File: src/rtl/bep_pkg.sv
// Shared definitions for the BEP pulse-width word decoder.
//   - default symbol timing (nominal widths and tolerance, in clock cycles)
//   - bit positions inside the err_pulse / err_sticky vectors
//   - timing FSM state encoding
//   - abs_diff helper used by the symbol classifier
package bep_pkg;

  localparam int T0_NOM_DEF = 9;
  localparam int T1_NOM_DEF = 18;
  localparam int TOL_DEF    = 3;

  localparam int ERR_SYMBOL  = 0;
  localparam int ERR_LONG    = 1;
  localparam int ERR_TIMEOUT = 2;
  localparam int ERR_OVERRUN = 3;

  typedef enum logic [1:0] {
    ST_IDLE  = 2'd0,
    ST_HIGH  = 2'd1,
    ST_LOW   = 2'd2,
    ST_DRAIN = 2'd3
  } bep_state_e;

  // Unsigned distance; ordering the operands avoids any wrap-around.
  function automatic logic [31:0] abs_diff(input logic [31:0] a, input logic [31:0] b);
    return (a > b) ? (a - b) : (b - a);
  endfunction

endpackage

File: src/rtl/bep_edge_sync.sv
// Input synchroniser with registered edge strobes.
// Ports:
//   clock  in   single clock
//   reset  in   asynchronous, active-high
//   din    in   raw asynchronous line
//   rise   out  1-cycle strobe, one cycle after the synced level goes 0->1
//   fall   out  1-cycle strobe, one cycle after the synced level goes 1->0
module bep_edge_sync #(
  parameter int SYNC_STAGES = 2
) (
  input  logic clock,
  input  logic reset,
  input  logic din,
  output logic rise,
  output logic fall
);

  logic [SYNC_STAGES-1:0] sync_q;
  logic                   prev_q;
  logic                   level;

  assign level = sync_q[SYNC_STAGES-1];

  always_ff @(posedge clock or posedge reset) begin
    if (reset) begin
      sync_q <= '0;
      prev_q <= 1'b0;
      rise   <= 1'b0;
      fall   <= 1'b0;
    end else begin
      sync_q <= {sync_q[SYNC_STAGES-2:0], din};
      prev_q <= level;
      rise   <= level & ~prev_q;
      fall   <= ~level & prev_q;
    end
  end

endmodule

File: src/rtl/bep_pulse_word_decoder.sv
// Pulse-width symbol decoder for the BEP receive path.
// Times each high pulse on the synchronised line, classifies it as a 0 or 1
// symbol, assembles MSB-first words and offers them on a valid/ready port.
// Ports:
//   clock       in   single clock
//   reset       in   asynchronous, active-high; clears all state
//   digital_in  in   raw line, asynchronous to clock
//   enable      in   0 flushes the decoder (output register keeps its word)
//   word_data   out  assembled word, first received bit in MSB
//   word_valid  out  word_data holds an undelivered word
//   word_ready  in   consumer accepts when word_valid && word_ready
//   bit_count   out  bits collected toward the current word
//   err_pulse   out  1-cycle events: [0] symbol, [1] long pulse, [2] timeout, [3] overrun
//   err_sticky  out  OR-accumulated err_pulse
//   err_clear   in   clears err_sticky; a same-cycle new event wins
//
// state    | meaning
// ---------+-------------------------------------------------------------
// ST_IDLE  | line low, no pulse timing active; waiting for a rising edge
// ST_HIGH  | timing a high pulse in pulse_cnt
// ST_LOW   | timing the gap after a classified pulse in gap_cnt
// ST_DRAIN | pulse saturated; waiting for the line to fall before rearming
module bep_pulse_word_decoder
  import bep_pkg::*;
#(
  parameter int CNT_W        = 8,
  parameter int T0_NOM       = T0_NOM_DEF,
  parameter int T1_NOM       = T1_NOM_DEF,
  parameter int TOL          = TOL_DEF,
  parameter int WORD_BITS    = 8,
  parameter int IDLE_TIMEOUT = 64,
  parameter int SYNC_STAGES  = 2
) (
  input  logic                           clock,
  input  logic                           reset,
  input  logic                           digital_in,
  input  logic                           enable,
  output logic [WORD_BITS-1:0]           word_data,
  output logic                           word_valid,
  input  logic                           word_ready,
  output logic [$clog2(WORD_BITS+1)-1:0] bit_count,
  output logic [3:0]                     err_pulse,
  output logic [3:0]                     err_sticky,
  input  logic                           err_clear
);

  localparam int BC_W = $clog2(WORD_BITS+1);

  localparam logic [CNT_W-1:0] CNT_MAX    = '1;
  localparam logic [CNT_W-1:0] CNT_PRESAT = CNT_MAX - 1'b1;
  localparam logic [CNT_W-1:0] TIMEOUT_C  = CNT_W'(IDLE_TIMEOUT);
  localparam logic [31:0]      T0_U       = 32'(T0_NOM);
  localparam logic [31:0]      T1_U       = 32'(T1_NOM);
  localparam logic [31:0]      TOL_U      = 32'(TOL);
  localparam logic [BC_W-1:0]  LAST_BIT   = BC_W'(WORD_BITS - 1);

  logic rise, fall;

  bep_edge_sync #(
    .SYNC_STAGES (SYNC_STAGES)
  ) u_edge_sync (
    .clock (clock),
    .reset (reset),
    .din   (digital_in),
    .rise  (rise),
    .fall  (fall)
  );

  bep_state_e           state_q, state_d;
  logic [CNT_W-1:0]     pulse_cnt_q, pulse_cnt_d;
  logic [CNT_W-1:0]     gap_cnt_q, gap_cnt_d;
  logic [BC_W-1:0]      bit_count_q, bit_count_d;
  logic [WORD_BITS-2:0] shreg_q, shreg_d;
  logic [WORD_BITS-1:0] word_data_q, word_data_d;
  logic                 word_valid_q, word_valid_d;
  logic [3:0]           err_pulse_q, err_d;
  logic [3:0]           err_sticky_q, err_sticky_d;

  // Classifier works on the pulse width held in pulse_cnt when the fall strobe arrives.
  logic [31:0]          d0, d1, d_min;
  logic                 sym_bit, sym_ok;
  logic [WORD_BITS-1:0] shifted;

  always_comb begin
    d0      = abs_diff(32'(pulse_cnt_q), T0_U);
    d1      = abs_diff(32'(pulse_cnt_q), T1_U);
    sym_bit = !(d0 < d1);
    d_min   = sym_bit ? d1 : d0;
    sym_ok  = (d_min <= TOL_U);
    shifted = {shreg_q, sym_bit};
  end

  logic                 word_done;

  always_comb begin
    state_d      = state_q;
    pulse_cnt_d  = pulse_cnt_q;
    gap_cnt_d    = gap_cnt_q;
    bit_count_d  = bit_count_q;
    shreg_d      = shreg_q;
    word_data_d  = word_data_q;
    word_valid_d = word_valid_q;
    err_d        = '0;
    word_done    = 1'b0;

    if (word_valid_q && word_ready) begin
      word_valid_d = 1'b0;
    end

    if (!enable) begin
      state_d     = ST_IDLE;
      pulse_cnt_d = '0;
      gap_cnt_d   = '0;
      bit_count_d = '0;
    end else begin
      unique case (state_q)
        ST_IDLE: begin
          if (rise) begin
            state_d     = ST_HIGH;
            pulse_cnt_d = CNT_W'(1);
          end
        end

        ST_HIGH: begin
          if (fall) begin
            state_d   = ST_LOW;
            gap_cnt_d = CNT_W'(1);
            if (sym_ok) begin
              shreg_d = shifted[WORD_BITS-2:0];
              if (bit_count_q == LAST_BIT) begin
                word_done   = 1'b1;
                bit_count_d = '0;
              end else begin
                bit_count_d = bit_count_q + 1'b1;
              end
            end else begin
              err_d[ERR_SYMBOL] = 1'b1;
              bit_count_d       = '0;
            end
          end else if (pulse_cnt_q == CNT_PRESAT) begin
            // This increment saturates the counter: the pulse is unusable.
            pulse_cnt_d     = CNT_MAX;
            err_d[ERR_LONG] = 1'b1;
            bit_count_d     = '0;
            state_d         = ST_DRAIN;
          end else begin
            pulse_cnt_d = pulse_cnt_q + 1'b1;
          end
        end

        ST_DRAIN: begin
          if (fall) begin
            state_d = ST_IDLE;
          end
        end

        ST_LOW: begin
          if (gap_cnt_q != CNT_MAX) begin
            gap_cnt_d = gap_cnt_q + 1'b1;
          end
          if (gap_cnt_q == TIMEOUT_C && bit_count_q != '0) begin
            err_d[ERR_TIMEOUT] = 1'b1;
            bit_count_d        = '0;
            state_d            = ST_IDLE;
          end
          // A coincident rising edge still starts a pulse after the timeout.
          if (rise) begin
            state_d     = ST_HIGH;
            pulse_cnt_d = CNT_W'(1);
          end
        end

        default: state_d = ST_IDLE;
      endcase
    end

    if (word_done) begin
      if (!word_valid_q || word_ready) begin
        word_data_d  = shifted;
        word_valid_d = 1'b1;
      end else begin
        err_d[ERR_OVERRUN] = 1'b1;
      end
    end

    err_sticky_d = (err_clear ? 4'b0000 : err_sticky_q) | err_d;
  end

  always_ff @(posedge clock or posedge reset) begin
    if (reset) begin
      state_q      <= ST_IDLE;
      pulse_cnt_q  <= '0;
      gap_cnt_q    <= '0;
      bit_count_q  <= '0;
      shreg_q      <= '0;
      word_data_q  <= '0;
      word_valid_q <= 1'b0;
      err_pulse_q  <= '0;
      err_sticky_q <= '0;
    end else begin
      state_q      <= state_d;
      pulse_cnt_q  <= pulse_cnt_d;
      gap_cnt_q    <= gap_cnt_d;
      bit_count_q  <= bit_count_d;
      shreg_q      <= shreg_d;
      word_data_q  <= word_data_d;
      word_valid_q <= word_valid_d;
      err_pulse_q  <= err_d;
      err_sticky_q <= err_sticky_d;
    end
  end

  assign word_data  = word_data_q;
  assign word_valid = word_valid_q;
  assign bit_count  = bit_count_q;
  assign err_pulse  = err_pulse_q;
  assign err_sticky = err_sticky_q;

endmodule
File: config.mk
export PLATFORM = ihp-sg13g2
export DESIGN_NAME = bep_pulse_word_decoder
export DESIGN_NICKNAME = d
export VERILOG_FILES = /design/src/rtl/bep_pkg.sv /design/src/rtl/bep_edge_sync.sv /design/src/rtl/bep_pulse_word_decoder.sv
export SDC_FILE = /design/constraint.sdc
export NUM_CORES = 1
export LEC_CHECK = 0
export BUFFER_PORTS_ARGS = -buffer_cell sg13g2_buf_4
export CORE_MARGIN = 18
export CORE_UTILIZATION = 60
export CTS_BUF_LIST = sg13g2_buf_4
export DETAILED_ROUTE_END_ITERATION = 12
export PLACE_DENSITY = 0.82
export SLEW_MARGIN = 20
export SYNTH_ARGS = -nofsm -noshare
export SYNTH_HDL_FRONTEND = slang
export SYNTH_HIERARCHICAL = 1
export SYNTH_SLANG_ARGS = --single-unit
File: constraint.sdc
create_clock -name clock -period 2.38 [get_ports clock]
set_clock_uncertainty 0.2 [all_clocks]
set_input_delay 0.119 -clock clock [delete_from_list [all_inputs] [get_ports clock]]
set_output_delay 0.119 -clock clock [all_outputs]
set_load 0.02 [all_outputs]
File: ihp-sg13g2_excerpts/config.mk
# Some lines of ihp-sg13g2/config.mk
# A value set with ?= is a default, which the design's own settings replace.
export DONT_USE_CELLS += \
sg13g2_lgcp_1 \
sg13g2_sighold \
sg13g2_slgcp_1 \
sg13g2_dfrbp_2
export IO_PLACER_V ?= Metal2
export IO_PLACER_H ?= Metal3
export CORE_MARGIN ?= 17.5
export PLACE_DENSITY ?= 0.65
export MIN_ROUTING_LAYER    ?= Metal2
export MAX_ROUTING_LAYER    ?= Metal5
File: ihp-sg13g2_excerpts/tech.lef
# Some lines of ihp-sg13g2/lef/sg13g2_tech.lef
LAYER Metal1
  TYPE ROUTING ;
  DIRECTION HORIZONTAL ;
  PITCH 0.42 ;
  WIDTH 0.16 ;
END Metal1
LAYER Metal2
  TYPE ROUTING ;
  DIRECTION VERTICAL ;
  PITCH 0.48 ;
  WIDTH 0.20 ;
END Metal2
LAYER Metal3
  TYPE ROUTING ;
  DIRECTION HORIZONTAL ;
  PITCH 0.42 ;
  WIDTH 0.20 ;
END Metal3
LAYER Metal4
  TYPE ROUTING ;
  DIRECTION VERTICAL ;
  PITCH 0.48 ;
  WIDTH 0.20 ;
END Metal4
LAYER Metal5
  TYPE ROUTING ;
  DIRECTION HORIZONTAL ;
  PITCH 0.42 ;
  WIDTH 0.20 ;
END Metal5
# Some lines of ihp-sg13g2/lef/sg13g2_stdcell.lef
SITE CoreSite
  CLASS CORE ;
  SIZE 0.48 BY 3.78 ;
END CoreSite
File: ihp-sg13g2_excerpts/setRC.tcl
# Some lines of ihp-sg13g2/setRC.tcl
# Resistance in kohm and capacitance in pF, per um of wire. Final timing uses extracted values instead.
set_layer_rc -layer Metal2 -resistance 2.53519E-03 -capacitance 1.69121E-04
set_layer_rc -layer Metal3 -resistance 1.54329E-03 -capacitance 1.82832E-04
set_layer_rc -layer Metal4 -resistance 6.31424E-04 -capacitance 1.66454E-04
set_layer_rc -layer Metal5 -resistance 6.84051E-04 -capacitance 8.57431E-05
set_wire_rc -signal -resistance 2.07259E-03 -capacitance 1.73072E-04
set_wire_rc -clock -resistance 2.48603E-03 -capacitance 1.44812E-04
File: ihp-sg13g2_excerpts/cells.lib
/* Excerpt of the cell library that the flow read, with its values unchanged. It holds, for a
   selection of cell families, the type with the most instances after synthesis (run 1). It also
   covers part of the worst setup path after layout (run 1). Delay tables are given for some arcs of
   that path, cut to the rows and columns near its slews and loads. Where several tables fit an
   arc's edges, the slowest sets its delay; tables that set no delay on this path are left out.
   Everything else is left out. */
/* ihp-sg13g2/lib/sg13g2_stdcell_typ_1p20V_25C.lib */
library (sg13g2_stdcell_typ_1p20V_25C) {
  delay_model : table_lookup;
  capacitive_load_unit (1,pf);
  leakage_power_unit : "1pW";
  time_unit : "1ns";
  voltage_unit : "1V";
  input_threshold_pct_fall : 50;
  input_threshold_pct_rise : 50;
  nom_temperature : 25;
  nom_voltage : 1.2;
  output_threshold_pct_fall : 50;
  output_threshold_pct_rise : 50;
  slew_lower_threshold_pct_fall : 20;
  slew_lower_threshold_pct_rise : 20;
  slew_upper_threshold_pct_fall : 80;
  slew_upper_threshold_pct_rise : 80;
  operating_conditions (sg13g2_stdcell_typ_1p20V_25C) {
    process : 1;
    temperature : 25;
    voltage : 1.2;
  }
  lu_table_template (TIMING_DELAY_7x7ds1) {
    variable_1 : input_net_transition;
    variable_2 : total_output_net_capacitance;
  }
  cell (sg13g2_a22oi_1) {
    area : 10.8486;
    pin (Y) {
      direction : "output";
      function : "!((A1*A2)+(B1*B2))";
      max_capacitance : 0.3;
      timing () {
        related_pin : "B2";
        timing_sense : negative_unate;
        timing_type : combinational;
        when : "(A1 * !A2)";
        cell_fall (TIMING_DELAY_7x7ds1) {
          index_1 ("0.174, 0.3294");
          index_2 ("0.001, 0.0234");
          values ( \
            "0.0741788, 0.206527", \
            "0.0935818, 0.263053" \
          );
        }
      }
    }
    pin (A1) {
      direction : "input";
      capacitance : 0.00310361;
    }
    pin (A2) {
      direction : "input";
      capacitance : 0.00309569;
    }
    pin (B1) {
      direction : "input";
      capacitance : 0.00303787;
    }
    pin (B2) {
      direction : "input";
      capacitance : 0.00301539;
    }
  }
  cell (sg13g2_dfrbpq_1) {
    area : 48.9888;
    cell_leakage_power : 510.516;
    pin (Q) {
      direction : "output";
      function : "IQ";
      max_capacitance : 0.3;
      timing () {
        related_pin : "CLK";
        timing_sense : non_unate;
        timing_type : rising_edge;
        cell_fall (TIMING_DELAY_7x7ds1) {
          index_1 ("0.0186, 0.0966");
          index_2 ("0.001, 0.0234, 0.039");
          values ( \
            "0.154285, 0.209118, 0.243731", \
            "0.191894, 0.246853, 0.281603" \
          );
        }
      }
    }
    pin (CLK) {
      direction : "input";
      capacitance : 0.00276968;
    }
    pin (D) {
      direction : "input";
      capacitance : 0.00141962;
    }
    pin (RESET_B) {
      direction : "input";
      capacitance : 0.00508666;
    }
    ff (IQ,IQN) {
      clear : "RESET_B'";
      clocked_on : "CLK";
      next_state : "D";
    }
  }
  cell (sg13g2_dlygate4sd3_1) {
    area : 16.3296;
    pin (X) {
      direction : "output";
      function : "A";
      max_capacitance : 0.3;
      timing () {
        related_pin : "A";
        timing_sense : positive_unate;
        timing_type : combinational;
        cell_rise (TIMING_DELAY_7x7ds1) {
          index_1 ("0.0186, 0.0966, 0.174");
          index_2 ("0.001, 0.0234");
          values ( \
            "0.345051, 0.422955", \
            "0.385669, 0.463611", \
            "0.415674, 0.493533" \
          );
        }
      }
    }
    pin (A) {
      direction : "input";
      capacitance : 0.00150175;
    }
  }
  cell (sg13g2_inv_1) {
    area : 5.4432;
    cell_leakage_power : 63.0032;
    pin (Y) {
      direction : "output";
      function : "!(A)";
      max_capacitance : 0.3;
    }
    pin (A) {
      direction : "input";
      capacitance : 0.00286745;
    }
  }
  cell (sg13g2_nand2_1) {
    area : 7.2576;
    cell_leakage_power : 81.2456;
    pin (Y) {
      direction : "output";
      function : "!(A*B)";
      max_capacitance : 0.3;
    }
    pin (A) {
      direction : "input";
      capacitance : 0.00288593;
    }
    pin (B) {
      direction : "input";
      capacitance : 0.00297812;
    }
  }
  cell (sg13g2_nor4_1) {
    area : 10.8864;
    pin (Y) {
      direction : "output";
      function : "!(A+B+C+D)";
      max_capacitance : 0.3;
      timing () {
        related_pin : "B";
        timing_sense : negative_unate;
        timing_type : combinational;
        cell_rise (TIMING_DELAY_7x7ds1) {
          index_1 ("0.0186, 0.0966, 0.174");
          index_2 ("0.001, 0.0234, 0.039");
          values ( \
            "0.110973, 0.377816, 0.561058", \
            "0.136035, 0.404107, 0.587948", \
            "0.152795, 0.425111, 0.609337" \
          );
        }
      }
    }
    pin (A) {
      direction : "input";
      capacitance : 0.00298675;
    }
    pin (B) {
      direction : "input";
      capacitance : 0.003003;
    }
    pin (C) {
      direction : "input";
      capacitance : 0.00297233;
    }
    pin (D) {
      direction : "input";
      capacitance : 0.00283259;
    }
  }
  cell (sg13g2_o21ai_1) {
    area : 9.072;
    cell_leakage_power : 126.64;
    pin (Y) {
      direction : "output";
      function : "!((A1+A2)*B1)";
      max_capacitance : 0.3;
      timing () {
        related_pin : "A1";
        timing_sense : negative_unate;
        timing_type : combinational;
        cell_fall (TIMING_DELAY_7x7ds1) {
          index_1 ("0.174, 0.3294, 0.6408");
          index_2 ("0.001, 0.0234");
          values ( \
            "0.089886, 0.206298", \
            "0.11147, 0.254549", \
            "0.137592, 0.328458" \
          );
        }
      }
      timing () {
        related_pin : "A2";
        timing_sense : negative_unate;
        timing_type : combinational;
        cell_rise (TIMING_DELAY_7x7ds1) {
          index_1 ("0.0186, 0.0966");
          index_2 ("0.001, 0.0234");
          values ( \
            "0.0584838, 0.216364", \
            "0.0878974, 0.251992" \
          );
        }
      }
    }
    pin (A1) {
      direction : "input";
      capacitance : 0.00337155;
    }
    pin (A2) {
      direction : "input";
      capacitance : 0.0033406;
    }
    pin (B1) {
      direction : "input";
      capacitance : 0.00320963;
    }
  }
}
Cells and area after synthesis (run 1), for the excerpt's cell types
- cells by type (cell type ; number ; total area (sq um)):
    dfrbpq_1 ; 51 ; 2498.4
    nand2_1 ; 31 ; 225.0
    o21ai_1 ; 27 ; 244.9
    inv_1 ; 17 ; 92.5
    a22oi_1 ; 6 ; 65.1
    nor4_1 ; 5 ; 54.4
    other types (27) ; 127 ; 1431.6
    total ; 264 ; 4612.0

Cell delays on the worst setup path of the routed design (run 1)
Loads are pin plus wire capacitance. Wire resistance can move a delay away from a plain table lookup.
- path type: register -> register
- clock arrival at the launching flip-flop: 0.2177 ns
- arcs (cell type ; timing arc ; edge in and out ; wire delay to the input (ns) ; input slew (ns) ; fanout ; output load (pF) ; cell delay (ns) ; output arrival (ns)):
    dfrbpq_1 ; CLK->Q ; rise->fall ; 0.0000 ; 0.0454 ; 5 ; 0.0231 ; 0.2212 ; 0.4389
    nor4_1 ; B->Y ; fall->rise ; 0.0002 ; 0.0772 ; 3 ; 0.0138 ; 0.2823 ; 0.7214
    a22oi_1 ; B2->Y ; rise->fall ; 0.0002 ; 0.2819 ; 2 ; 0.0131 ; 0.1726 ; 0.8942
    nor4_2 ; C->Y ; fall->rise ; 0.0002 ; 0.1436 ; 5 ; 0.0223 ; 0.2561 ; 1.1506
    o21ai_1 ; A1->Y ; rise->fall ; 0.0002 ; 0.2434 ; 2 ; 0.0095 ; 0.1481 ; 1.2989
    o21ai_1 ; A2->Y ; fall->rise ; 0.0001 ; 0.0963 ; 1 ; 0.0027 ; 0.1000 ; 1.3990
    dlygate4sd3_1 ; A->X ; rise->rise ; 0.0000 ; 0.0736 ; 1 ; 0.0024 ; 0.3786 ; 1.7776
- arrival time: 1.7776 ns
- data required time: 2.2834 ns
- path slack: 0.5057 ns

==> impl_table.tex, run 1 <==
\begin{tabular}{lr}
\hline
Metric & Value \\
\hline
\multicolumn{2}{l}{\textbf{Setup path}} \\
\quad Data arrival time of the critical path & 1.78 ns \\
\quad Launching element type of the critical path & flop \\
\quad Most frequent cell on the critical path & sg13g2\_o21ai\_1 \\
\quad Critical Path Start & pulse\_cnt\_q[6]\$\_DFFE\_PP0P\_ \\
\quad Worst-path cell with the longest stage delay & sg13g2\_dlygate4sd3\_1 \\
\quad Crit path max fanout & 5 \\
\quad Startpoint of the worst-slack reg-to-reg timing path & pulse\_cnt\_q[6]\$\_DFFE\_PP0P\_ \\
\quad Cells along the critical path & nor4\_1 -> a22oi\_1 -> nor4\_2 -> o21ai\_1 -> o21ai\_1 -> dlygate4sd3\_1 \\
\quad Sort of element at the end of the critical path & flop \\
\quad Top delay family on crit path & simple AND/OR/NAND/NOR gates \\
\quad Kind of critical path & flop to flop \\
\quad Critical path required time & 2.28 ns \\
\quad Setup slack of the most critical reg-to-reg path & 0.51 ns \\
\quad Bufs and invs on worst path & 1 \\
\quad Crit path largest cell delay & 0.38 ns \\
\multicolumn{2}{l}{\textbf{Detailed routing}} \\
\quad Sum of Metal4 wire segment lengths after detailed routing & 193 um \\
\quad Starting DRC count in detailed routing & 127 \\
\quad Metal2 Wirelength & 3.52 mm \\
\quad DR WL/cell & 21.6 um \\
\quad Total Wirelength & 6.78 mm \\
\quad Overall via count from detail\_route & 1954 \\
\quad Metal3 Routed Length & 3.03 mm \\
\quad Count of antenna-violating nets left after detailed routing & 0 \\
\quad DRT Pass-1 Iters & 4 \\
\quad Average vias per placed instance & 6.22 \\
\quad DRC violation count after routing & 0 \\
\multicolumn{2}{l}{\textbf{Power and ir drop}} \\
\quad Peak supply drop & 2710 uV \\
\quad Leakage Power & 156 nW \\
\quad Tot Pwr & 1.58 mW \\
\quad Power density over cell area & 302 nW/um2 \\
\multicolumn{2}{l}{\textbf{Yosys}} \\
\quad Most common cell in the synthesized netlist & sg13g2\_dfrbpq\_1 \\
\quad Cell area after technology mapping & 4610 um2 \\
\quad Fraction of the mapped netlist area in compound gates & 0.115 \\
\quad Yosys reg bits & 51 \\
\quad Post-Syn Area per Cell & 17.5 um2 \\
\quad Share of the synthesized area in the top cell type & 0.542 \\
\quad Largest cells by area after synthesis & sg13g2\_dfrbpq\_1 54\%, sg13g2\_mux2\_1 5.9\%, sg13g2\_o21ai\_1 5.3\% \\
\quad Share of synthesized area occupied by flip-flops and latches & 0.542 \\
\quad Syn Inst Count & 264 \\
\quad Number of distinct library cells after synthesis & 33 \\
\quad Count of synthesis-stage warnings from yosys & 4 \\
\quad Simple-gate area share of the yosys netlist & 0.222 \\
\quad Syn\_nets & 270 \\
\quad Primary FF master, synth & sg13g2\_dfrbpq\_1 \\
\quad Main combinational cell family by area after synthesis & simple AND/OR/NAND/NOR gates \\
\quad Multiplexer area fraction after synthesis & 0.0590 \\
\quad Top cell type by total area after synthesis & sg13g2\_dfrbpq\_1 \\
\quad Fraction of synthesized cell area in xor and xnor cells & 0.0157 \\
\quad Cell types with the highest counts after synthesis & 51 x sg13g2\_dfrbpq\_1, 31 x sg13g2\_nand2\_1, 27 x sg13g2\_o21ai\_1, 17 x sg13g2\_inv\_1 \\
\multicolumn{2}{l}{\textbf{STA}} \\
\quad Fin. max-slew vios & 0 \\
\quad Transition time at the pin with the least slew margin & 0.427 ns \\
\quad Setup repair after global routing missed its margin & no \\
\quad Setup TNS Final & 0 ns \\
\quad Fin Hold WS & 0.00232 ns \\
\quad Fmax & 534 MHz \\
\quad Final period util & 0.788 \\
\quad Final setup viols & 0 \\
\quad Final period demand of the worst path & 1.87 ns \\
\quad Max-slew headroom at the worst pin & 0.830 \\
\quad Fin. Hold Viols & 0 \\
\quad Pins over their fanout limit & 0 \\
\multicolumn{2}{l}{\textbf{CTS}} \\
\quad TritonCTS clock tree & done \\
\quad H-tree depth reported by CTS & 3 \\
\quad Clk slew on worst S/H paths & 0.05 ns \\
\quad Clock buffer depth & 2 \\
\quad Post-CTS Setup Inserts & 0 \\
\quad CTS sink cnt & 51 \\
\quad Resize count post-CTS & 0 \\
\quad Root Driver & sg13g2\_buf\_4 \\
\quad Number of buffers created by CTS & 9 \\
\quad Number of buffers added to fix hold violations after cts & 6 \\
\quad Worst-Skew Late Latency & 0.22 ns \\
\multicolumn{2}{l}{\textbf{Floorplanning}} \\
\quad Ports & 27 \\
\quad Floorplan die area & 15300 um2 \\
\quad Initial cell density of the core & 0.635 \\
\quad Tap cells & 0 \\
\quad Area of the placeable core & 7260 um2 \\
\quad Y dimension of the die & 124 um \\
\quad Width of the die & 124 um \\
\quad Site Rows & 22 \\
\multicolumn{2}{l}{\textbf{Global route}} \\
\quad Global routing usage summed across all routing layers & 0.0643 \\
\quad Maximum number of pins on one net before global-route repair & 9 \\
\quad Number of global-route vias before repair & 1991 \\
\quad Global-route wire length before repair & 11.5 mm \\
\quad Overflow left after global routing & 0 \\
\quad Initial antenna violation count & 0 \\
\multicolumn{2}{l}{\textbf{Place}} \\
\quad Number of I/O port buffers & 26 \\
\quad Final GP Congestion & 0.474 \\
\quad Count of placed standard cells including taps & 294 \\
\quad Half-perimeter wire length after placement & 5.21 mm \\
\multicolumn{2}{l}{\textbf{Finish}} \\
\quad Area growth from synthesis to final layout & 13.5\% \\
\quad Share of post-route cells with drive strength above 1 & 0.124 \\
\quad Diode count & 0 \\
\quad Final Core Density & 0.721 \\
\quad Nets & 317 \\
\quad Count of filler cells inserted in the layout & 342 \\
\quad Non-filler instance count after layout & 314 \\
\multicolumn{2}{l}{\textbf{Status}} \\
\quad Status & complete, no violations \\
\multicolumn{2}{l}{\textbf{Hold path}} \\
\quad Worst hold path class & flop to flop \\
\quad Startpoint of the lowest-slack hold path & u\_edge\_sync/sync\_q[0]\$\_DFF\_PP0\_ \\
\multicolumn{2}{l}{\textbf{Flow run}} \\
\quad Max\_cap viols & 0 \\
\hline
\end{tabular}
-- cell type report --
class | instances | area, um2 | area share
Clock inverter | 5 | 27.2 | 0.00520
Clock buffer | 9 | 131 | 0.0250
Sequential cell | 51 | 2500 | 0.477
Multi-Input combinational cell | 185 | 1900 | 0.363
Timing Repair Buffer | 47 | 584 | 0.112
Inverter | 17 | 92.5 | 0.0177
-- metal layers --
metal   track usage  up-vias  part of all wire
Metal1            -     1051                 -
Metal2        0.164      858              0.52
Metal3        0.100       39              0.45
Metal4     0.000912        6             0.028
Metal5            0        -            0.0059
-- where the power goes --
group	switching (mW)	internal (mW)
combinational	0.0417	0.0318
sequential	0.0125	1.18
clock	0.175	0.146
-- sequential cells by signal, summed over array words and instances, names as in the netlist, 2 cells and up --
signal and cells:
pulse_cnt_q 8, u_edge_sync/sync_q 2, shreg_q 7, bit_count 4, gap_cnt_q 8, state_q 2, err_sticky 4, word_data 8
err_pulse 4
-- worst paths after layout --
| check | to | cells after the start |
|---|---|---|
| min in group asynchronous | u_edge_sync/sync_q[0]$_DFF_PP0_ | 3 |
| min | u_edge_sync/sync_q[1]$_DFF_PP0_ | 0 |
| min reg2reg | u_edge_sync/sync_q[1]$_DFF_PP0_ | 0 |
| max | err_sticky[3]$_DFF_PP0_ | 6 |
| max in group asynchronous | word_data[5]$_DFFE_PP0P_ | 5 |
| max reg2reg | err_sticky[3]$_DFF_PP0_ | 6 |
-- worst reg2reg max path, stage delays in order, from the launching register on --
cell and delay [ns]:
sg13g2_dfrbpq_1 0.22, sg13g2_nor4_1 0.28, sg13g2_a22oi_1 0.17, sg13g2_nor4_2 0.26
sg13g2_o21ai_1 0.15, sg13g2_o21ai_1 0.10, sg13g2_dlygate4sd3_1 0.38
-- cell families after synthesis --
kind of cell              count (synthesis)
xor gates and xnor gates                  5
AOI/OAI and AO/OA                        53
DFF                                      51
muxes                                    15
and+or+nand+nor                         112
buffers and inverters                    28
-- placed cells by master (no fill, tap or decap), types with 5 or more instances in the layout --
| master | instances |
|---|---|
| sg13g2_and2_1 | 6 |
| sg13g2_a22oi_1 | 6 |
| sg13g2_o21ai_1 | 27 |
| sg13g2_mux2_1 | 15 |
| sg13g2_a21oi_1 | 12 |
| sg13g2_inv_1 | 22 |
| sg13g2_nand2b_1 | 16 |
| sg13g2_nor3_1 | 5 |
| sg13g2_buf_1 | 15 |
| sg13g2_dlygate4sd3_1 | 6 |
| sg13g2_buf_4 | 35 |
| sg13g2_nor2b_1 | 5 |
| sg13g2_dfrbpq_1 | 51 |
| sg13g2_nor4_1 | 5 |
| sg13g2_nand3_1 | 5 |
| sg13g2_a221oi_1 | 5 |
| sg13g2_nand2_1 | 31 |
| sg13g2_nor2_1 | 16 |
| sg13g2_nand3b_1 | 6 |
-- per-stage QoR --
stage,setup slack (ns),instance area [um2]
3_3_place_gp,0.617,4980
6_report,0.506,5230
2_1_floorplan,0.879,4610
5_1_grt,0.330,5230
4_1_cts,0.529,5230
3_5_place_dp,0.546,4980
Note: power is estimated with default switching activity, not from simulation.
==> run 2: changes to the inputs <==
Clock period 2.38 ns to 1.9 ns, I/O delays scaled along.
==> impl_table.tex, run 2 (synthesis results as in run 1) <==
\begin{tabular}{lr}
\hline
Metric & Value \\
\hline
\multicolumn{2}{l}{\textbf{Detailed routing}} \\
\quad Count of antenna-violating nets left after detailed routing & 0 (unchanged) \\
\quad Metal2 Wirelength & 3.69 mm (+5.0\%) \\
\quad Total Wirelength & 6.97 mm (+2.8\%) \\
\quad DRC violation count after routing & 0 (unchanged) \\
\quad DRT Pass-1 Iters & 4 (unchanged) \\
\quad Overall via count from detail\_route & 1990 (+1.8\%) \\
\quad Metal3 Routed Length & 2.99 mm (-1.3\%) \\
\quad Uppermost layer routed & Metal4 \\
\quad Sum of Metal4 wire segment lengths after detailed routing & 288 um (+49\%) \\
\quad Starting DRC count in detailed routing & 98 (-23\%) \\
\quad Average vias per placed instance & 6.30 (+1.2\%) \\
\quad DR WL/cell & 22.0 um (+2.2\%) \\
\multicolumn{2}{l}{\textbf{Setup path}} \\
\quad Launching element type of the critical path & flop \\
\quad CP Capture Point & shreg\_q[4]\$\_DFFE\_PP0P\_ \\
\quad Number of cell instances on the worst register-to-register path & 7 (+1) \\
\quad Critical Path Start & pulse\_cnt\_q[6]\$\_DFFE\_PP0P\_ \\
\quad Setup slack of the most critical reg-to-reg path & 0.17 ns (-0.34 ns) \\
\quad Cells along the critical path & or3\_1 -> o21ai\_1 -> a221oi\_1 -> nor4\_2 -> o21ai\_1 -> buf\_1 -> mux2\_1 \\
\quad Kind of critical path & flop to flop \\
\quad Worst-path cell with the longest stage delay & sg13g2\_a221oi\_1 \\
\quad Crit path max fanout & 7 (+2) \\
\quad Endpoint of the worst register-to-register path & shreg\_q[4]\$\_DFFE\_PP0P\_ \\
\quad Crit path largest cell delay & 0.26 ns (-0.12 ns) \\
\quad Critical path required time & 1.82 ns (-0.46 ns) \\
\quad Startpoint of the worst-slack reg-to-reg timing path & pulse\_cnt\_q[6]\$\_DFFE\_PP0P\_ \\
\quad Critical path depth & 7 (+1) \\
\quad Bufs and invs on worst path & 1 (unchanged) \\
\quad Top delay family on crit path & compound AO/OA/AOI/OAI gates \\
\quad Sort of element at the end of the critical path & flop \\
\quad Most frequent cell on the critical path & sg13g2\_o21ai\_1 \\
\quad Data arrival time of the critical path & 1.65 ns (-0.13 ns) \\
\multicolumn{2}{l}{\textbf{Finish}} \\
\quad Diode count & 0 (unchanged) \\
\quad Non-filler instance count after layout & 316 (+0.64\%) \\
\quad Area growth from synthesis to final layout & 13.7\% \\
\quad Commonest non-fill, non-tap cell in the layout & sg13g2\_dfrbpq\_1 \\
\quad Share of post-route cells with drive strength above 1 & 0.127 (+0.00238) \\
\quad Nets & 319 (+0.63\%) \\
\quad Most frequent cells in the layout & 51 x sg13g2\_dfrbpq\_1, 35 x sg13g2\_buf\_4, 31 x sg13g2\_nand2\_1, 27 x sg13g2\_o21ai\_1, 22 x sg13g2\_inv\_1 \\
\multicolumn{2}{l}{\textbf{Floorplanning}} \\
\quad Floorplan die area & 15300 um2 (unchanged) \\
\quad Width of the die & 124 um (unchanged) \\
\quad Tap cells & 0 (unchanged) \\
\quad Ports & 27 (unchanged) \\
\quad Area of the placeable core & 7260 um2 (unchanged) \\
\quad Initial cell density of the core & 0.635 (unchanged) \\
\quad Site Rows & 22 (unchanged) \\
\quad Y dimension of the die & 124 um (unchanged) \\
\multicolumn{2}{l}{\textbf{CTS}} \\
\quad Post-CTS Setup Inserts & 0 (unchanged) \\
\quad TritonCTS clock tree & done \\
\quad Number of buffers created by CTS & 9 (unchanged) \\
\quad H-tree depth reported by CTS & 3 (unchanged) \\
\quad Resize count post-CTS & 0 (unchanged) \\
\quad Worst-Skew Late Latency & 0.23 ns (about the same) \\
\quad Clock buffer depth & 2 (unchanged) \\
\quad Number of buffers added to fix hold violations after cts & 5 (-1) \\
\quad Root Driver & sg13g2\_buf\_4 \\
\quad CTS sink cnt & 51 (unchanged) \\
\quad Clk slew on worst S/H paths & 0.05 ns (about the same) \\
\multicolumn{2}{l}{\textbf{Hold path}} \\
\quad Worst hold path class & flop to flop \\
\quad Hold Path Cell Cnt & 0 (unchanged) \\
\quad Startpoint of the lowest-slack hold path & u\_edge\_sync/sync\_q[0]\$\_DFF\_PP0\_ \\
\multicolumn{2}{l}{\textbf{Power and ir drop}} \\
\quad Leakage Power & 158 nW (+1.0\%) \\
\quad Power density over cell area & 378 nW/um2 (+25\%) \\
\quad Peak supply drop & 4080 uV (+50\%) \\
\multicolumn{2}{l}{\textbf{Flow run}} \\
\quad Max\_cap viols & 0 (unchanged) \\
\multicolumn{2}{l}{\textbf{Global route}} \\
\quad Maximum number of pins on one net before global-route repair & 9 (unchanged) \\
\quad Global-route wire length before repair & 11.8 mm (+2.0\%) \\
\quad Initial antenna violation count & 0 (unchanged) \\
\quad Overflow left after global routing & 0 (unchanged) \\
\quad Global routing usage summed across all routing layers & 0.0667 (+0.00242) \\
\quad Number of global-route vias before repair & 1978 (-0.65\%) \\
\multicolumn{2}{l}{\textbf{STA}} \\
\quad Fmax & 577 MHz (+8.2\%) \\
\quad Pins over their fanout limit & 0 (unchanged) \\
\quad Setup repair after global routing missed its margin & no \\
\quad Transition time at the pin with the least slew margin & 0.441 ns (+0.0142 ns) \\
\quad Max-slew headroom at the worst pin & 0.824 (-0.00566) \\
\quad Final period util & 0.912 (+0.125) \\
\quad Setup TNS Final & 0 ns (unchanged) \\
\quad Fin. Hold Viols & 0 (unchanged) \\
\quad Fin. max-slew vios & 0 (unchanged) \\
\quad Final period demand of the worst path & 1.73 ns (-0.141 ns) \\
\quad Fin Hold WS & 0.0133 ns (+0.0110 ns) \\
\quad Final setup viols & 0 (unchanged) \\
\multicolumn{2}{l}{\textbf{Place}} \\
\quad Count of placed standard cells including taps & 297 (+1.0\%) \\
\quad Half-perimeter wire length after placement & 5.35 mm (+2.8\%) \\
\quad Number of I/O port buffers & 26 (unchanged) \\
\quad Final GP Congestion & 0.476 (+0.40\%) \\
\multicolumn{2}{l}{\textbf{Status}} \\
\quad Status & complete, no violations \\
\hline
\end{tabular}
-- run 2: worst min-delay path by stage --
| stage | to | slack [ns] |
|---|---|---|
| 5_1_grt | u_edge_sync/sync_q[1]$_DFF_PP0_ | 0.02 |
| 2_1_floorplan | u_edge_sync/sync_q[0]$_DFF_PP0_ | -0.07 |
| 6_report | u_edge_sync/sync_q[1]$_DFF_PP0_ | 0.01 |
| 3_5_place_dp | u_edge_sync/sync_q[1]$_DFF_PP0_ | -0.01 |
| 4_1_cts | u_edge_sync/sync_q[1]$_DFF_PP0_ | 0.02 |
| 3_3_place_gp | u_edge_sync/sync_q[0]$_DFF_PP0_ | -0.01 |
-- run 2: power by group --
group / switching, mW / internal, mW / total [mW]
sequential: 0.0149 / 1.47 / 1.49
clock: 0.217 / 0.182 / 0.400
combinational: 0.0532 / 0.0403 / 0.0935
total: 0.286 / 1.69 / 1.98
-- run 2: routing by layer --
metal   vias up  global-route usage
Metal3       46              0.0999
Metal5        -                   0
Metal1     1065                   -
Metal2      879               0.175
Metal4        0             0.00213
-- run 2: cell type report --
cell class / count / area [um2]
sequential: 51 / 2500
fill: 321 / 2020
multi-input combinational: 185 / 1900
timing repair buffer: 49 / 591
clock buffer: 9 / 131
inverter: 17 / 92.5
clock inverter: 5 / 27.2
-- run 2: through the flow --
step           power (mW)  utilization  area (um2)  setup WS (ns)
3_5_place_dp         1.59        0.689        5000          0.193
2_1_floorplan        1.57            -        4610          0.399
4_1_cts              1.99        0.722        5240          0.182
6_report             1.98        0.722        5240          0.167
5_1_grt              2.04        0.722        5240         0.0308
3_3_place_gp         1.59        0.689        5000          0.288
==> run 3: changes to the inputs <==
Settings changed: CELL_PAD_IN_SITES_DETAIL_PLACEMENT from default to 0, CELL_PAD_IN_SITES_GLOBAL_PLACEMENT from default to 1, CORE_UTILIZATION 60 to 48, PLACE_DENSITY 0.82 to 0.8.
==> impl_table.tex, run 3 (synthesis results as in run 1) <==
\begin{tabular}{lr}
\hline
Metric & Value \\
\hline
\multicolumn{2}{l}{\textbf{Status}} \\
\quad Status & complete, no violations \\
\multicolumn{2}{l}{\textbf{CTS}} \\
\quad Clk slew on worst S/H paths & 0.05 ns (about the same) \\
\quad H-tree depth reported by CTS & 3 (unchanged) \\
\quad CTS sink cnt & 51 (unchanged) \\
\quad Number of buffers created by CTS & 9 (unchanged) \\
\quad Root Driver & sg13g2\_buf\_4 \\
\quad TritonCTS clock tree & done \\
\quad Resize count post-CTS & 0 (unchanged) \\
\quad Worst-Skew Late Latency & 0.24 ns (about the same) \\
\quad Number of buffers added to fix hold violations after cts & 5 (unchanged) \\
\quad Post-CTS Setup Inserts & 0 (unchanged) \\
\quad Clock buffer depth & 2 (unchanged) \\
\multicolumn{2}{l}{\textbf{STA}} \\
\quad Fmax & 580 MHz (+0.57\%) \\
\quad Setup TNS Final & 0 ns (unchanged) \\
\quad Setup repair after global routing missed its margin & no \\
\quad Pins over their fanout limit & 0 (unchanged) \\
\quad Final period demand of the worst path & 1.72 ns (-0.00980 ns) \\
\quad Transition time at the pin with the least slew margin & 0.328 ns (-0.113 ns) \\
\quad Max-slew headroom at the worst pin & 0.869 (+0.0452) \\
\quad Final period util & 0.907 (-0.00516) \\
\quad Fin. Hold Viols & 0 (unchanged) \\
\quad Fin. max-slew vios & 0 (unchanged) \\
\quad Final setup viols & 0 (unchanged) \\
\multicolumn{2}{l}{\textbf{Global route}} \\
\quad Maximum number of pins on one net before global-route repair & 9 (unchanged) \\
\quad Overflow left after global routing & 0 (unchanged) \\
\quad Initial antenna violation count & 0 (unchanged) \\
\quad Number of global-route vias before repair & 2021 (+2.2\%) \\
\quad Global-route wire length before repair & 12.1 mm (+3.2\%) \\
\quad Global routing usage summed across all routing layers & 0.0607 (-0.00603) \\
\multicolumn{2}{l}{\textbf{Power and ir drop}} \\
\quad Tot Pwr & 2.00 mW (+0.92\%) \\
\quad Peak supply drop & 3420 uV (-16\%) \\
\quad Leakage Power & 275 nW (+74\%) \\
\quad Cell internal power dissipation & 1.70 mW (about the same) \\
\quad Share of power burned in combinational logic & 0.048 (about the same) \\
\quad Switching Fraction & 0.152 (+0.00754) \\
\quad Portion of total power attributed to the clock network & 0.209 (+0.007) \\
\quad Switching power summed over all nets & 0.303 mW (+6.2\%) \\
\quad Power density over cell area & 380 nW/um2 (+0.67\%) \\
\quad Sequential share of power & 0.743 (-0.008) \\
\multicolumn{2}{l}{\textbf{Setup path}} \\
\quad Number of cell instances on the worst register-to-register path & 8 (+1) \\
\quad Setup slack of the most critical reg-to-reg path & 0.18 ns (about the same) \\
\quad Kind of critical path & flop to flop \\
\quad Critical path required time & 1.82 ns (about the same) \\
\quad Endpoint of the worst register-to-register path & shreg\_q[3]\$\_DFFE\_PP0P\_ \\
\quad Critical Path Start & pulse\_cnt\_q[4]\$\_DFFE\_PP0P\_ \\
\quad Startpoint of the worst-slack reg-to-reg timing path & pulse\_cnt\_q[4]\$\_DFFE\_PP0P\_ \\
\quad Sort of element at the end of the critical path & flop \\
\quad Data arrival time of the critical path & 1.64 ns (about the same) \\
\quad Crit path max fanout & 7 (unchanged) \\
\quad CP Capture Point & shreg\_q[3]\$\_DFFE\_PP0P\_ \\
\quad Launching element type of the critical path & flop \\
\multicolumn{2}{l}{\textbf{Finish}} \\
\quad Sequential standard cell area & 2500 um2 (unchanged) \\
\quad Non-filler instance count after layout & 318 (+0.63\%) \\
\quad Most frequent cells in the layout & 51 x sg13g2\_dfrbpq\_1, 35 x sg13g2\_buf\_4, 31 x sg13g2\_nand2\_1, 27 x sg13g2\_o21ai\_1, 22 x sg13g2\_inv\_1 \\
\quad Share of post-route cells with drive strength above 1 & 0.123 (-0.00394) \\
\quad Multi-input combinational cell area & 1900 um2 (unchanged) \\
\quad Area growth from synthesis to final layout & 13.9\% \\
\quad Nets & 321 (+0.63\%) \\
\quad Diode count & 0 (unchanged) \\
\quad Final Core Density & 0.571 (-0.151) \\
\quad Count of filler cells inserted in the layout & 504 (+57\%) \\
\quad Commonest non-fill, non-tap cell in the layout & sg13g2\_dfrbpq\_1 \\
\multicolumn{2}{l}{\textbf{Floorplanning}} \\
\quad Tap cells & 0 (unchanged) \\
\quad Width of the die & 134 um (+8.4\%) \\
\quad Initial cell density of the core & 0.501 (-0.134) \\
\quad Floorplan die area & 18000 um2 (+17\%) \\
\quad Ports & 27 (unchanged) \\
\quad Y dimension of the die & 134 um (+8.4\%) \\
\quad Area of the placeable core & 9210 um2 (+27\%) \\
\quad Site Rows & 25 (+14\%) \\
\multicolumn{2}{l}{\textbf{Place}} \\
\quad Final GP Congestion & 0.449 (-5.5\%) \\
\quad Half-perimeter wire length after placement & 5.55 mm (+3.7\%) \\
\quad Count of placed standard cells including taps & 299 (+0.67\%) \\
\quad Number of I/O port buffers & 26 (unchanged) \\
\multicolumn{2}{l}{\textbf{Detailed routing}} \\
\quad DR WL/cell & 23.1 um (+4.7\%) \\
\quad Count of antenna-violating nets left after detailed routing & 0 (unchanged) \\
\quad Starting DRC count in detailed routing & 141 (+44\%) \\
\quad Overall via count from detail\_route & 1902 (-4.4\%) \\
\quad DRC violation count after routing & 0 (unchanged) \\
\quad DRT Pass-1 Iters & 4 (unchanged) \\
\quad Average vias per placed instance & 5.98 (-5.0\%) \\
\quad Total Wirelength & 7.34 mm (+5.4\%) \\
\multicolumn{2}{l}{\textbf{Flow run}} \\
\quad Max\_cap viols & 0 (unchanged) \\
\multicolumn{2}{l}{\textbf{Hold path}} \\
\quad Worst hold path class & flop to flop \\
\hline
\end{tabular}
## run 3: metal layers
layer / vias up / GRT usage / routed length, um
Metal5: - / 0 / 0
Metal4: 0 / 0 / 116
Metal3: 25 / 0.0949 / 3330
Metal2: 819 / 0.155 / 3890
Metal1: 1058 / - / -
## run 3: worst min path at each step
stage / startpoint / endpoint / slack (ns) / cells after the start
after floorplan: digital_in / u_edge_sync/sync_q[0]$_DFF_PP0_ / -0.07 / 0
after global placement: digital_in / u_edge_sync/sync_q[0]$_DFF_PP0_ / -0.01 / 1
after detailed placement: digital_in / u_edge_sync/sync_q[0]$_DFF_PP0_ / -0.01 / 1
after CTS: u_edge_sync/sync_q[0]$_DFF_PP0_ / u_edge_sync/sync_q[1]$_DFF_PP0_ / 0.004 / 0
after global routing: u_edge_sync/sync_q[0]$_DFF_PP0_ / u_edge_sync/sync_q[1]$_DFF_PP0_ / 0.01 / 0
final: u_edge_sync/sync_q[0]$_DFF_PP0_ / u_edge_sync/sync_q[1]$_DFF_PP0_ / 0.002 / 0
## run 3: stage by stage
step	worst slack (ns)	hold slack (ns)	cell area, um2
2_1_floorplan	0.399	-0.0728	4610
3_3_place_gp	0.241	-0.0127	5020
3_5_place_dp	0.193	-0.0124	5020
4_1_cts	0.173	0.00420	5250
5_1_grt	0.0405	0.0108	5250
6_report	0.177	0.00158	5250
## run 3: cell type report
type / count / share of cell area
Timing Repair Buffer: 51 / 0.115
Inverter: 17 / 0.0176
Multi-Input combinational cell: 185 / 0.362
Sequential cell: 51 / 0.475
Clock buffer: 9 / 0.0249
Clock inverter: 5 / 0.00518
## run 3: power by group through the flow
stage	registers (mW)	logic (mW)	clock network (mW)
after floorplan	1.50	0.0662	0
after global placement	1.51	0.0896	0
after detailed placement	1.51	0.0898	0
after CTS	1.49	0.0963	0.434
after global routing	1.49	0.108	0.471
final	1.49	0.0957	0.418
## run 3: critical path: stages, from the launching register on
cell and delay, ns:
sg13g2_dfrbpq_1 0.24, sg13g2_buf_1 0.16, sg13g2_nand2b_1 0.13, sg13g2_nand3b_1 0.09, sg13g2_a221oi_1 0.19, sg13g2_nor4_2 0.08, sg13g2_o21ai_1 0.11, sg13g2_buf_1 0.20
sg13g2_mux2_1 0.21
